$ cat src/rtl/rr_mux_arb_pkg.sv
// Shared constants and the round-robin search helper for rr_mux_arb.
// Latency: none; the package holds types, constants and a pure function only.
// Backpressure: not applicable.
package rr_mux_arb_pkg;

   localparam int WIDTH_DEF = 16;
   localparam int NCH_DEF   = 8;
   localparam int NCH_MAX   = 16;

   typedef struct packed {
      logic       found;
      logic [3:0] idx;
   } rr_pick_t;

   // Returns the first set bit of req at or after start, wrapping at nch.
   // Bits at nch and above are never considered.
   function automatic rr_pick_t rr_find_first(input logic [NCH_MAX-1:0] req,
                                              input logic [3:0]         start,
                                              input int                 nch);
      rr_pick_t   pick;
      logic [3:0] j;
      pick = '0;
      for (int k = 0; k < NCH_MAX; k++) begin
         if (k < nch) begin
            j = 4'((int'(start) + k) % nch);
            if (!pick.found && req[j]) begin
               pick.found = 1'b1;
               pick.idx   = j;
            end
         end
      end
      return pick;
   endfunction

endpackage

$ cat src/rtl/rr_mux_arb_arbiter.sv
// Combinational round-robin arbiter with an optional forced (locked) grant.
// Latency: combinational. Backpressure: none; the caller gates the grant.
// Ports: req (one bit per channel), ptr (search start), lock and lock_idx
// (force the grant to lock_idx) -> gnt_idx, gnt_vld.
module rr_arbiter
   import rr_mux_arb_pkg::*;
#(
   parameter  int NCH  = NCH_DEF,
   localparam int SELW = $clog2(NCH)
) (
   input  logic [NCH-1:0]  req,
   input  logic [SELW-1:0] ptr,
   input  logic            lock,
   input  logic [SELW-1:0] lock_idx,
   output logic [SELW-1:0] gnt_idx,
   output logic            gnt_vld
);

   rr_pick_t pick;

   always_comb begin
      pick    = rr_find_first(NCH_MAX'(req), 4'(ptr), NCH);
      gnt_idx = SELW'(pick.idx);
      gnt_vld = pick.found;
      // A locked packet owns the output: only its channel may be granted,
      // and if it is momentarily not valid nobody else is.
      if (lock) begin
         gnt_idx = lock_idx;
         gnt_vld = req[lock_idx];
      end
   end

endmodule

$ cat src/rtl/rr_mux_arb.sv
// Round-robin N:1 mux-arbiter into a single output register.
// Latency: 1 cycle from input transfer to out_valid; 1 beat/cycle sustained.
// Backpressure: out_ready=0 with out_valid=1 freezes the output and drops all in_ready.
// Ports: clk, reset (sync, active-high); in_valid/in_data/in_last/in_ready per
// channel; out_valid/out_data/out_last/out_sel/out_ready for the merged stream.
// Optional: define RR_MUX_ARB_LOCK_EN to hold the grant on a channel until its in_last beat.
module rr_mux_arb
   import rr_mux_arb_pkg::*;
#(
   parameter  int WIDTH = WIDTH_DEF,
   parameter  int NCH   = NCH_DEF,
   localparam int SELW  = $clog2(NCH)
) (
   input  logic                 clk,
   input  logic                 reset,
   input  logic [NCH-1:0]       in_valid,
   input  logic [NCH*WIDTH-1:0] in_data,
   input  logic [NCH-1:0]       in_last,
   output logic [NCH-1:0]       in_ready,
   output logic                 out_valid,
   output logic [WIDTH-1:0]     out_data,
   output logic                 out_last,
   output logic [SELW-1:0]      out_sel,
   input  logic                 out_ready
);

   logic [SELW-1:0]  ptr;
   logic [SELW-1:0]  ptr_next;
   logic [SELW-1:0]  gnt_idx;
   logic             gnt_vld;
   logic             load;
   logic             xfer;
   logic             lock;
   logic [WIDTH-1:0] win_data;

   rr_arbiter #(.NCH(NCH)) u_arb (
      .req      (in_valid),
      .ptr      (ptr),
      .lock     (lock),
      .lock_idx (out_sel),
      .gnt_idx  (gnt_idx),
      .gnt_vld  (gnt_vld)
   );

   always_comb begin
      load     = !out_valid || out_ready;
      xfer     = !reset && load && gnt_vld;
      win_data = in_data[gnt_idx*WIDTH +: WIDTH];
      ptr_next = (gnt_idx == SELW'(NCH-1)) ? '0 : gnt_idx + 1'b1;
      in_ready = '0;
      if (xfer) begin
         in_ready[gnt_idx] = 1'b1;
      end
   end

   always_ff @(posedge clk) begin
      if (reset) begin
         out_valid <= 1'b0;
         out_data  <= '0;
         out_last  <= 1'b0;
         out_sel   <= '0;
         ptr       <= '0;
      end else if (xfer) begin
         out_valid <= 1'b1;
         out_data  <= win_data;
         out_last  <= in_last[gnt_idx];
         out_sel   <= gnt_idx;
`ifdef RR_MUX_ARB_LOCK_EN
         // Fairness advances per packet, not per beat.
         if (in_last[gnt_idx]) begin
            ptr <= ptr_next;
         end
`else
         ptr <= ptr_next;
`endif
      end else if (out_ready) begin
         // Beat consumed with nothing new: drop valid, keep fields as they were.
         out_valid <= 1'b0;
      end
   end

`ifdef RR_MUX_ARB_LOCK_EN
   always_ff @(posedge clk) begin
      if (reset) begin
         lock <= 1'b0;
      end else if (xfer) begin
         lock <= !in_last[gnt_idx];
      end
   end
`else
   assign lock = 1'b0;
`endif

endmodule

$ cat config.mk
export PLATFORM = asap7
export DESIGN_NAME = rr_mux_arb
export DESIGN_NICKNAME = d
export VERILOG_FILES = /design/src/rtl/rr_mux_arb_pkg.sv /design/src/rtl/rr_mux_arb_arbiter.sv /design/src/rtl/rr_mux_arb.sv
export SDC_FILE = /design/constraint.sdc
export NUM_CORES = 1
export LEC_CHECK = 0
export ABC_AREA = 1
export BUFFER_PORTS_ARGS = -buffer_cell BUFx4_ASAP7_75t_R
export CAP_MARGIN = 20
export CORE_ASPECT_RATIO = 0.5
export CORE_UTILIZATION = 40
export CORNER = TC
export CTS_BUF_LIST = BUFx16f_ASAP7_75t_R
export CTS_CLUSTER_SIZE = 14
export DETAILED_ROUTE_END_ITERATION = 7
export PLACE_DENSITY_LB_ADDON = 0.2
export SETUP_SLACK_MARGIN = 30.0
export SLEW_MARGIN = 20
export SYNTH_ARGS = -nofsm -noshare
export SYNTH_HDL_FRONTEND = slang
export SYNTH_SLANG_ARGS = --single-unit
$ cat constraint.sdc
# times in ps, capacitances in fF
create_clock -name clk -period 950 [get_ports clk]
set_input_delay 95 -clock clk [delete_from_list [all_inputs] [get_ports clk]]
set_output_delay 95 -clock clk [all_outputs]
set_load 0.5 [all_outputs]
==> results.md, run 1 <==
* YS warnings at 1
* Cell area after synthesis at 69.84 sq um
* CP cell instances: BUFx3 -> INVx3 -> NAND2x1 -> AOI21x1 -> INVx1 -> AOI21x1 -> NOR2x1 -> NAND3x2 -> NOR2x2 -> NAND3x1 -> NAND2x1 -> NOR2x1 -> NAND2x2 -> BUFx3 -> NOR3x1 -> AND2x2 -> BUFx4
* Detailed-route vias per instance at 6.577
* Yosys reg bits at 24
* Simple-gate share of the synthesized area at 0.3931
* Synthesized Nets at 815
* Initial core utilization at 0.4084
* Fillers at 1024
* Tot GR Track Use at 0.08985
* Syn Area/Cell at 0.1045 sq um
* Ranking of synthesized cells by area: AOI21x1, OAI21x1, NOR2x1, NAND2x1, DFFHQNx1
* Number of setup violations in the final report at 0
* Nature of the critical path startpoint: flop
* Chip height at 11.34 um
* HP Class: flop to flop
* Post-CTS setup buffers at 0
* Routed wl M4 at 108 um
* Adder-Cell Fraction of Synth Area at 0
* Worst Max-Slew Pin Slew at 227.3 ps
* Core Rows at 34
* Global-route wire length before repair at 2.737 mm
* Setup TNS at 0 ps
* Outcome: finished clean
* Tmin final at 757.8 ps
* Compound-gate portion of the synthesized area at 0.3582
* Largest delay contributor family on the critical path: simple AND/OR/NAND/NOR gates
* Fin area at 87.63 sq um
* RSZ-0062 raised after global routing: false
* Drt drc at 0
* Initial DRT Pass Iterations at 3
* Wl on M2 at 615 um
* Yosys top cell area share at 0.1820
* Distinct cells, synth at 30
* Detailed Route Iter0 Violations at 90
* Pin count of the biggest net entering global routing at 54
* Vias in the first global route at 5982
* Crit path capture type: primary output
* # H-tree levels at 1
* Critical path arrival at 663 ps
* Max stage delay on crit path at 73 ps
* Worst rel slew slack at 0.2898
* Share of cells above drive strength 1 at 0.2855
* Layout Area Growth over Synthesis at 25.47%
* Fmax at 1.320 GHz
* Period Utilization, post-route at 0.7977
* CTS tree: done
* Final core occ at 0.5124
* PortBufs at 175
* Fin. Hold Viols at 0
* Max-cap violations at 0
* Final WL at 1.692 mm
* Die Area at 234.6 sq um
* Seq/Total Area, Yosys at 0.1002
* DR WL M3 at 840 um
* PostCTS Resize Cnt at 0
* Cell count after synthesis at 668
* Core area at 171.0 sq um
* CP max-delay cell: BUFx3
* Placer congestion estimate at 0.5434
* Worst endpoint required time at 855 ps
* CTS Buf Count at 3
* Via count at 5814
* Skew final at 1.781 ps
* DP HPWL at 1.424 mm
* Main flop type after synthesis: DFFHQNx1
* # diodes at 0
* Slew Limit Fails at 0
* Count of buffer and inverter cells on the critical path at 5
* CTS clk-pin slew, worst paths at 13 ps
* Ports at 176
* Largest family of logic cells by synthesized area: simple AND/OR/NAND/NOR gates
* Gr ovfl total at 0
* Drt wl/cell at 1.914 um
* Root buf cell: BUFx16f
* Cts hold-fix bufs at 0
* Xor/xnor share of the synthesized area at 0.01378
* Synth async-reset ratio at 0
* Clock insertion delay at the later pin of the skew report at 37 ps
* CTS max path bufs at 2
* Final #Nets at 964
* Antenna-violating nets left at 0
* Clock tree sinks at 24
* Largest area contributor in the netlist: AOI21x1
* Placed cell area at 86.61 sq um
* Crit-path max FO at 33
* Setup CP Type: flop to primary output
* Die Wd at 20.69 um
-- Yosys cell counts (3+ instances only) --
master / count
INVx3: 3
NAND2x1: 88
BUFx2: 21
AOI21x1: 109
NAND3x1: 10
BUFx3: 5
BUFx4f: 9
OA21x2: 8
AO21x1: 10
AND2x2: 10
XOR2x2: 4
NOR2x2: 6
AND3x1: 4
OAI21x1: 89
NOR3x1: 39
NOR2x1: 92
INVx2: 3
DFFHQNx1: 24
INVx1: 116
-- cells in the final DEF, fill, tap and decap left out, types with 2 or more instances in the layout --
cell / Yosys / final
NAND3x2: 2 / 2
INVx1: 116 / 116
AOI21x1: 109 / 109
BUFx4: 0 / 175
BUFx3: 5 / 7
OAI21x1: 89 / 89
NOR3x2: 2 / 2
OA21x2: 8 / 8
NOR2x1: 92 / 92
NOR2x2: 6 / 6
DFFHQNx1: 24 / 24
XNOR2x2: 2 / 2
NAND2x1: 88 / 88
INVx2: 3 / 4
NOR3x1: 39 / 39
AND2x2: 10 / 10
XOR2x2: 4 / 4
OA211x2: 2 / 2
NAND3x1: 10 / 10
INVx3: 3 / 3
AND3x1: 4 / 4
AO21x1: 10 / 10
NAND2x2: 2 / 2
BUFx16f: 0 / 3
-- worst register-to-register path, delay by kind of cell (launching register included) --
family	cells	stage delay, ps
AO/OA/AOI/OAI	6	152
buffers and inverters	4	218
AND/OR/NAND/NOR	7	170
flip-flops	1	128
-- metrics by stage --
| step | hold WS, ps | instances | setup WS, ps |
|---|---|---|---|
| after floorplan | 71.80 | 668 | 402.7 |
| after global placement | 73.66 | 880 | 236.0 |
| after detailed placement | 73.90 | 880 | 228.0 |
| after CTS | 74.59 | 884 | 184.2 |
| after global routing | 76.58 | 884 | 159.0 |
| final | 73.85 | 884 | 192.2 |
-- flip-flops by register name (all words and copies together), names as in the netlist --
signal and cells:
out_data 16, out_valid 1, out_last 1, ptr 3, out_sel 3
-- area by class of cell --
type / count / area, sq um / area share
Multi-Input combinational cell: 482 / 53.44 / 0.6098
Timing Repair Buffer: 183 / 18.62 / 0.2125
Sequential cell: 24 / 6.998 / 0.07987
Inverter: 123 / 5.570 / 0.06356
Tap cell: 68 / 1.983 / 0.02263
Clock buffer: 3 / 0.9623 / 0.01098
Clock inverter: 1 / 0.05832 / 0.0006656
-- logic make-up (layout without fill, tap and decap cells) --
| group | count (synthesis) | in the layout |
|---|---|---|
| simple gates | 258 | 258 |
| compound gates | 218 | 218 |
| buf+inv | 162 | 310 |
| flops | 24 | 24 |
| xor+xnor | 6 | 6 |
-- layer usage --
metal / part of all wire / GRT usage
M2: 0.36 / 0.1838
M3: 0.50 / 0.1939
M4: 0.064 / 0.02216
M5: 0.076 / 0.03550
M6: 0 / 0
M7: 0 / 0
-- worst paths after layout --
| path | startpoint | endpoint | slack, ps | depth (start not counted) |
|---|---|---|---|---|
| setup / recovery | ptr[0]$_SDFFE_PP0P_ | in_ready[6] | 192 | 17 |
| hold / removal | out_data[4]$_SDFFE_PP0P_ | out_data[4]$_SDFFE_PP0P_ | 74 | 3 |
| setup reg to reg | ptr[1]$_SDFFE_PP0P_ | out_data[2]$_SDFFE_PP0P_ | 276 | 17 |
| hold reg to reg | out_data[4]$_SDFFE_PP0P_ | out_data[4]$_SDFFE_PP0P_ | 74 | 3 |
Power of run 1 is not shown: default switching activity piles up to over one toggle a cycle in this logic, so the estimate is an artifact.
==> inputs of run 2 (changes only) <==
==> constraint.sdc (replaced) <==
# times in ps, capacitances in fF
create_clock -name clk -period 789 [get_ports clk]
set_input_delay 78.9 -clock clk [delete_from_list [all_inputs] [get_ports clk]]
set_output_delay 78.9 -clock clk [all_outputs]
set_load 0.5 [all_outputs]
==> run 2 against run 1 <==
  * Global-route usage fell by 0.066 points
  * Largest cell class unchanged
  * Routed wire length rose by 0.18%
  * Highest routed layer unchanged
  * First-iteration DRC count rose by 7.8%
==> results.md, run 2 (same netlist as run 1, synthesis figures left out) <==
* Outcome: finished clean
* Largest delay contributor family on the critical path: simple AND/OR/NAND/NOR gates
* Final core occ at 0.5136 (+0.001194)
* Initial core utilization at 0.4084 (unchanged)
* Top Registers: out_data x16, out_sel x3, ptr x3
* CTS max path bufs at 2 (unchanged)
* Core Rows at 34 (unchanged)
* Tot GR Track Use at 0.08919 (-0.0006649)
* Worst rel slew slack at 0.4217 (+0.1319)
* Core area at 171.0 sq um (unchanged)
* Max reg flops at 16 (unchanged)
* Die Area at 234.6 sq um (unchanged)
* # H-tree levels at 1 (unchanged)
* Most frequent cells in the layout: BUFx4, INVx1, AOI21x1
* Largest reg by FF count: out_data
* Antenna-violating nets left at 0 (unchanged)
* CTS tree: done
* Final #Nets at 967 (+0.31%)
* Period Utilization, post-route at 0.8627
* Post-CTS setup buffers at 0 (unchanged)
* Clock insertion delay at the later pin of the skew report at 38 ps (about the same)
* Ports at 176 (unchanged)
* Vias in the first global route at 6055 (+1.2%)
* Placer congestion estimate at 0.5546 (+2.1%)
* HP Class: flop to flop
* CP cell instances: XOR2x2 -> OAI21x1 -> AOI21x1 -> NOR2x1 -> NAND3x2 -> NOR3x2 -> NAND3x1 -> NAND2x1 -> NOR2x1 -> BUFx3 -> AOI21x1 -> AND2x2 -> BUFx4
* Share of cells above drive strength 1 at 0.2882 (+0.002617)
* Clock tree sinks at 24 (unchanged)
* Die Wd at 20.69 um (unchanged)
* Root buf cell: BUFx16f
* # diodes at 0 (unchanged)
* Final WL at 1.695 mm (+0.18%)
* Gr ovfl total at 0 (unchanged)
* Pin count of the biggest net entering global routing at 37 (-31%)
* Fillers at 1001 (-2.2%)
* Drt wl/cell at 1.911 um (-0.16%)
* Crit-path max FO at 33 (unchanged)
* Chip height at 11.34 um (unchanged)
* DP HPWL at 1.436 mm (+0.86%)
* Fin. Hold Viols at 0 (unchanged)
* Initial DRT Pass Iterations at 3 (unchanged)
* Via count at 5845 (+0.53%)
* Tmin final at 680.7 ps
* Slew Limit Fails at 0 (unchanged)
* Nature of the critical path startpoint: flop
* RSZ-0062 raised after global routing: false
* Post-Layout Cell Count at 887 (+0.34%)
* Cts hold-fix bufs at 0 (unchanged)
* Setup CP Type: flop to primary output
* Crit path capture type: primary output
* PostCTS Resize Cnt at 0 (unchanged)
* Crit path launch: ptr[1]$_SDFFE_PP0P_
* CP max-delay cell: DFFHQNx1
* Worst Max-Slew Pin Slew at 185.1 ps (-42.20 ps)
* R2R Path Start: ptr[1]$_SDFFE_PP0P_
* Critical path arrival at 602 ps (-61 ps)
* Max-cap violations at 0 (unchanged)
* Detailed Route Iter0 Violations at 97 (+7.8%)
* PortBufs at 175 (unchanged)
* Number of setup violations in the final report at 0 (unchanged)
* CTS Buf Count at 3 (unchanged)
* Layout Area Growth over Synthesis at 25.76%
* Count of buffer and inverter cells on the critical path at 2 (-3)
* Skew final at 1.744 ps (-0.03703 ps)
* Setup TNS at 0 ps (unchanged)
* Drt drc at 0 (unchanged)
* Detailed-route vias per instance at 6.590 (+0.19%)
* Commonest non-fill, non-tap cell in the layout: BUFx4
* Worst endpoint required time at 710 ps (-145 ps)
* Fmax at 1.469 GHz
* CTS clk-pin slew, worst paths at 12 ps (about the same)
* Hold_sp: out_data[10]$_SDFFE_PP0P_
* Global-route wire length before repair at 2.720 mm (-0.62%)
* Max stage delay on crit path at 116 ps (+43 ps)
* Post-placement cell count at 883 (+0.34%)
[run 2: final timing paths]
path	end	slack, ps	depth (start not counted)
setup reg to reg	out_data[14]$_SDFFE_PP0P_	150	15
hold / removal	out_data[10]$_SDFFE_PP0P_	74	3
hold reg to reg	out_data[10]$_SDFFE_PP0P_	74	3
setup / recovery	in_ready[7]	108	13
[run 2: layer usage]
layer	up-vias	share of wire	wire [um]	track usage
M4	137	0.067	113	0.02497
M1	2421	-	-	-
M3	284	0.50	842	0.1938
M6	0	0	0	0
M2	3003	0.35	593	0.1742
M5	0	0.086	146	0.04026
M7	-	0	0	0
[run 2: layout make-up]
type                            instances  area [sq um]  area share
Clock buffer                            3        0.9623     0.01096
Clock inverter                          1       0.05832   0.0006640
Inverter                              123         5.570     0.06341
Multi-Input combinational cell        482         53.44      0.6084
Tap cell                               68         1.983     0.02258
Timing Repair Buffer                  186         18.82      0.2143
Sequential cell                        24         6.998     0.07968
[run 2: worst reg2reg max path, stage by stage, from the launching register on]
cell      delay, ps
DFFHQNx1        126
INVx2            67
AOI21x1          29
NOR2x1           19
OAI21x1          31
NOR3x2           40
NAND3x2          29
NOR3x1           22
NAND2x1          28
NOR2x1           29
NOR2x2           28
BUFx3            75
OAI21x1          55
NOR2x1           18
OAI21x1          13
AOI21x1          15
[run 2: metrics by stage]
| step | instance area, sq um | setup slack [ps] | hold WS (ps) |
|---|---|---|---|
| CTS | 87.83 | 110.5 | 74.77 |
| global placement | 86.81 | 159.5 | 73.91 |
| global route | 87.83 | 80.25 | 76.85 |
| floorplan | 69.84 | 260.5 | 71.80 |
| finish | 87.83 | 108.3 | 73.96 |
| detailed placement | 86.81 | 153.5 | 74.39 |
Power of run 2 is left out for the same reason.
==> inputs of run 3 (changes only) <==
==> constraint.sdc (replaced) <==
# times in ps, capacitances in fF
create_clock -name clk -period 789 [get_ports clk]
set_input_delay 78.9 -clock clk [delete_from_list [all_inputs] [get_ports clk]]
set_output_delay 78.9 -clock clk [all_outputs]
set_load 5 [all_outputs]
==> run 3 against run 2 <==
  * Hold slack got worse by 0.29 ps
  * Routed wire length down 0.71%
  * First-iteration DRC count shrank 26%
  * Sequential share of layout area unchanged
  * Global-route usage hardly changed
  * Register-to-register slack got worse by 8 ps
  * Clock skew up 0.12 ps
  * Largest cell class unchanged
==> results.md, run 3 (same netlist as run 1, synthesis figures left out) <==
* Setup TNS at 0 ps (unchanged)
* Fmax at 1.448 GHz (-1.5%)
* Core Rows at 34 (unchanged)
* Fin. Hold Viols at 0 (unchanged)
* CTS clk-pin slew, worst paths at 11 ps (about the same)
* Most frequent cells in the layout: BUFx4, INVx1, AOI21x1
* Clock insertion delay at the later pin of the skew report at 37 ps (about the same)
* Cts hold-fix bufs at 0 (unchanged)
* RSZ-0062 raised after global routing: false
* Slew Limit Fails at 0 (unchanged)
* CTS Buf Count at 3 (unchanged)
* Crit path capture type: primary output
* Max reg flops at 16 (unchanged)
* Gr ovfl total at 0 (unchanged)
* CP most frequent cell: NOR2x1
* PortBufs at 175 (unchanged)
* Commonest non-fill, non-tap cell in the layout: BUFx4
* Ports at 176 (unchanged)
* Top Registers: out_data x16, out_sel x3, ptr x3
* Max-cap violations at 0 (unchanged)
* Share of cells above drive strength 1 at 0.2873 (-0.0008702)
* Tot GR Track Use at 0.08909 (-0.0001039)
* Final WL at 1.683 mm (-0.71%)
* Antenna-violating nets left at 0 (unchanged)
* CP cell instances: INVx2 -> AOI21x1 -> NOR2x1 -> OAI21x1 -> NOR3x2 -> NAND3x2 -> NOR3x1 -> NAND2x1 -> NOR2x1 -> NOR2x2 -> BUFx3 -> AND3x1 -> BUFx4
* Initial core utilization at 0.4084 (unchanged)
* Drt drc at 0 (unchanged)
* Crit-path max FO at 18 (-45%)
* Final #Nets at 967 (unchanged)
* Global-route wire length before repair at 2.716 mm (-0.15%)
* Initial DRT Pass Iterations at 2 (-1)
* Layout Area Growth over Synthesis at 25.76% (unchanged)
* # H-tree levels at 1 (unchanged)
* Number of setup violations in the final report at 0 (unchanged)
* Skew final at 1.862 ps (+0.1178 ps)
* Die Wd at 20.69 um (unchanged)
* Fillers at 996 (-0.50%)
* Period Utilization, post-route at 0.8755 (+0.01276)
* Detailed-route vias per instance at 6.514 (-1.2%)
* DP HPWL at 1.428 mm (-0.58%)
* Chip height at 11.34 um (unchanged)
* PostCTS Resize Cnt at 0 (unchanged)
* Worst endpoint required time at 710 ps (about the same)
* Drt wl/cell at 1.900 um (-0.60%)
* HP Class: flop to flop
* Tmin final at 690.8 ps (+10.07 ps)
* Worst rel slew slack at 0.4259 (+0.004229)
* Worst Max-Slew Pin Slew at 183.7 ps (-1.353 ps)
* Critical path arrival at 612 ps (+10 ps)
* Via count at 5771 (-1.3%)
* Core area at 171.0 sq um (unchanged)
* CTS max path bufs at 2 (unchanged)
* Post-CTS setup buffers at 0 (unchanged)
* # diodes at 0 (unchanged)
* Setup CP Type: flop to primary output
* Nature of the critical path startpoint: flop
* Root buf cell: BUFx16f
* Largest reg by FF count: out_data
* CTS tree: done
* Max stage delay on crit path at 127 ps (+11 ps)
* Outcome: finished clean
* Detailed Route Iter0 Violations at 72 (-26%)
* Die Area at 234.6 sq um (unchanged)
* CP max-delay cell: DFFHQNx1
* Clock tree sinks at 24 (unchanged)
* Pin count of the biggest net entering global routing at 37 (unchanged)
* Placer congestion estimate at 0.5479 (-1.2%)
* Vias in the first global route at 5907 (-2.4%)
-- run 3: cell types whose count changed in the layout (fill, tap and decap cells not counted) --
cell    delta
INVx2      -1
BUFx3      -1
BUFx6f     +1
-- run 3: final timing paths --
| kind | start | end | slack [ps] | depth (start not counted) |
|---|---|---|---|---|
| setup reg to reg | ptr[1]$_SDFFE_PP0P_ | out_data[13]$_SDFFE_PP0P_ | 142 | 15 |
| hold / removal | out_data[8]$_SDFFE_PP0P_ | out_data[8]$_SDFFE_PP0P_ | 74 | 3 |
| hold reg to reg | out_data[8]$_SDFFE_PP0P_ | out_data[8]$_SDFFE_PP0P_ | 74 | 3 |
| setup / recovery | ptr[1]$_SDFFE_PP0P_ | in_ready[0] | 98 | 13 |
-- run 3: critical path, delay by kind of cell (launching register included) --
family          cells  cell delay, ps
compound gates      2              61
buf+inv             3             146
flops               1             127
simple gates        8             232
-- run 3: stage by stage --
step	worst slack (ps)	instances	hold WS [ps]	util	area (sq um)
2_1_floorplan	241.0	668	71.80	-	69.84
3_3_place_gp	142.9	883	73.76	0.5079	86.87
3_5_place_dp	135.4	883	73.76	0.5079	86.87
4_1_cts	92.93	886	74.41	0.5136	87.83
5_1_grt	67.98	886	75.55	0.5136	87.83
6_report	98.25	886	73.67	0.5136	87.83
-- run 3: cell type report --
| type | instances | area [sq um] | area share |
|---|---|---|---|
| Multi-Input combinational cell | 482 | 53.44 | 0.6084 |
| Clock buffer | 3 | 0.9623 | 0.01096 |
| Timing Repair Buffer | 186 | 18.88 | 0.2150 |
| Inverter | 123 | 5.570 | 0.06341 |
| Tap cell | 68 | 1.983 | 0.02258 |
| Sequential cell | 24 | 6.998 | 0.07968 |
-- run 3: per-layer routing --
layer / track usage / vias to the layer above / share of wire / wire (um)
M6: 0 / 0 / 0 / 0
M2: 0.1824 / 2952 / 0.37 / 616
M5: 0.03403 / 0 / 0.076 / 128
M4: 0.02315 / 133 / 0.062 / 104
M7: 0 / - / 0 / 0
M1: - / 2419 / - / -
M3: 0.1920 / 267 / 0.49 / 833
Power of run 3 is left out for the same reason.
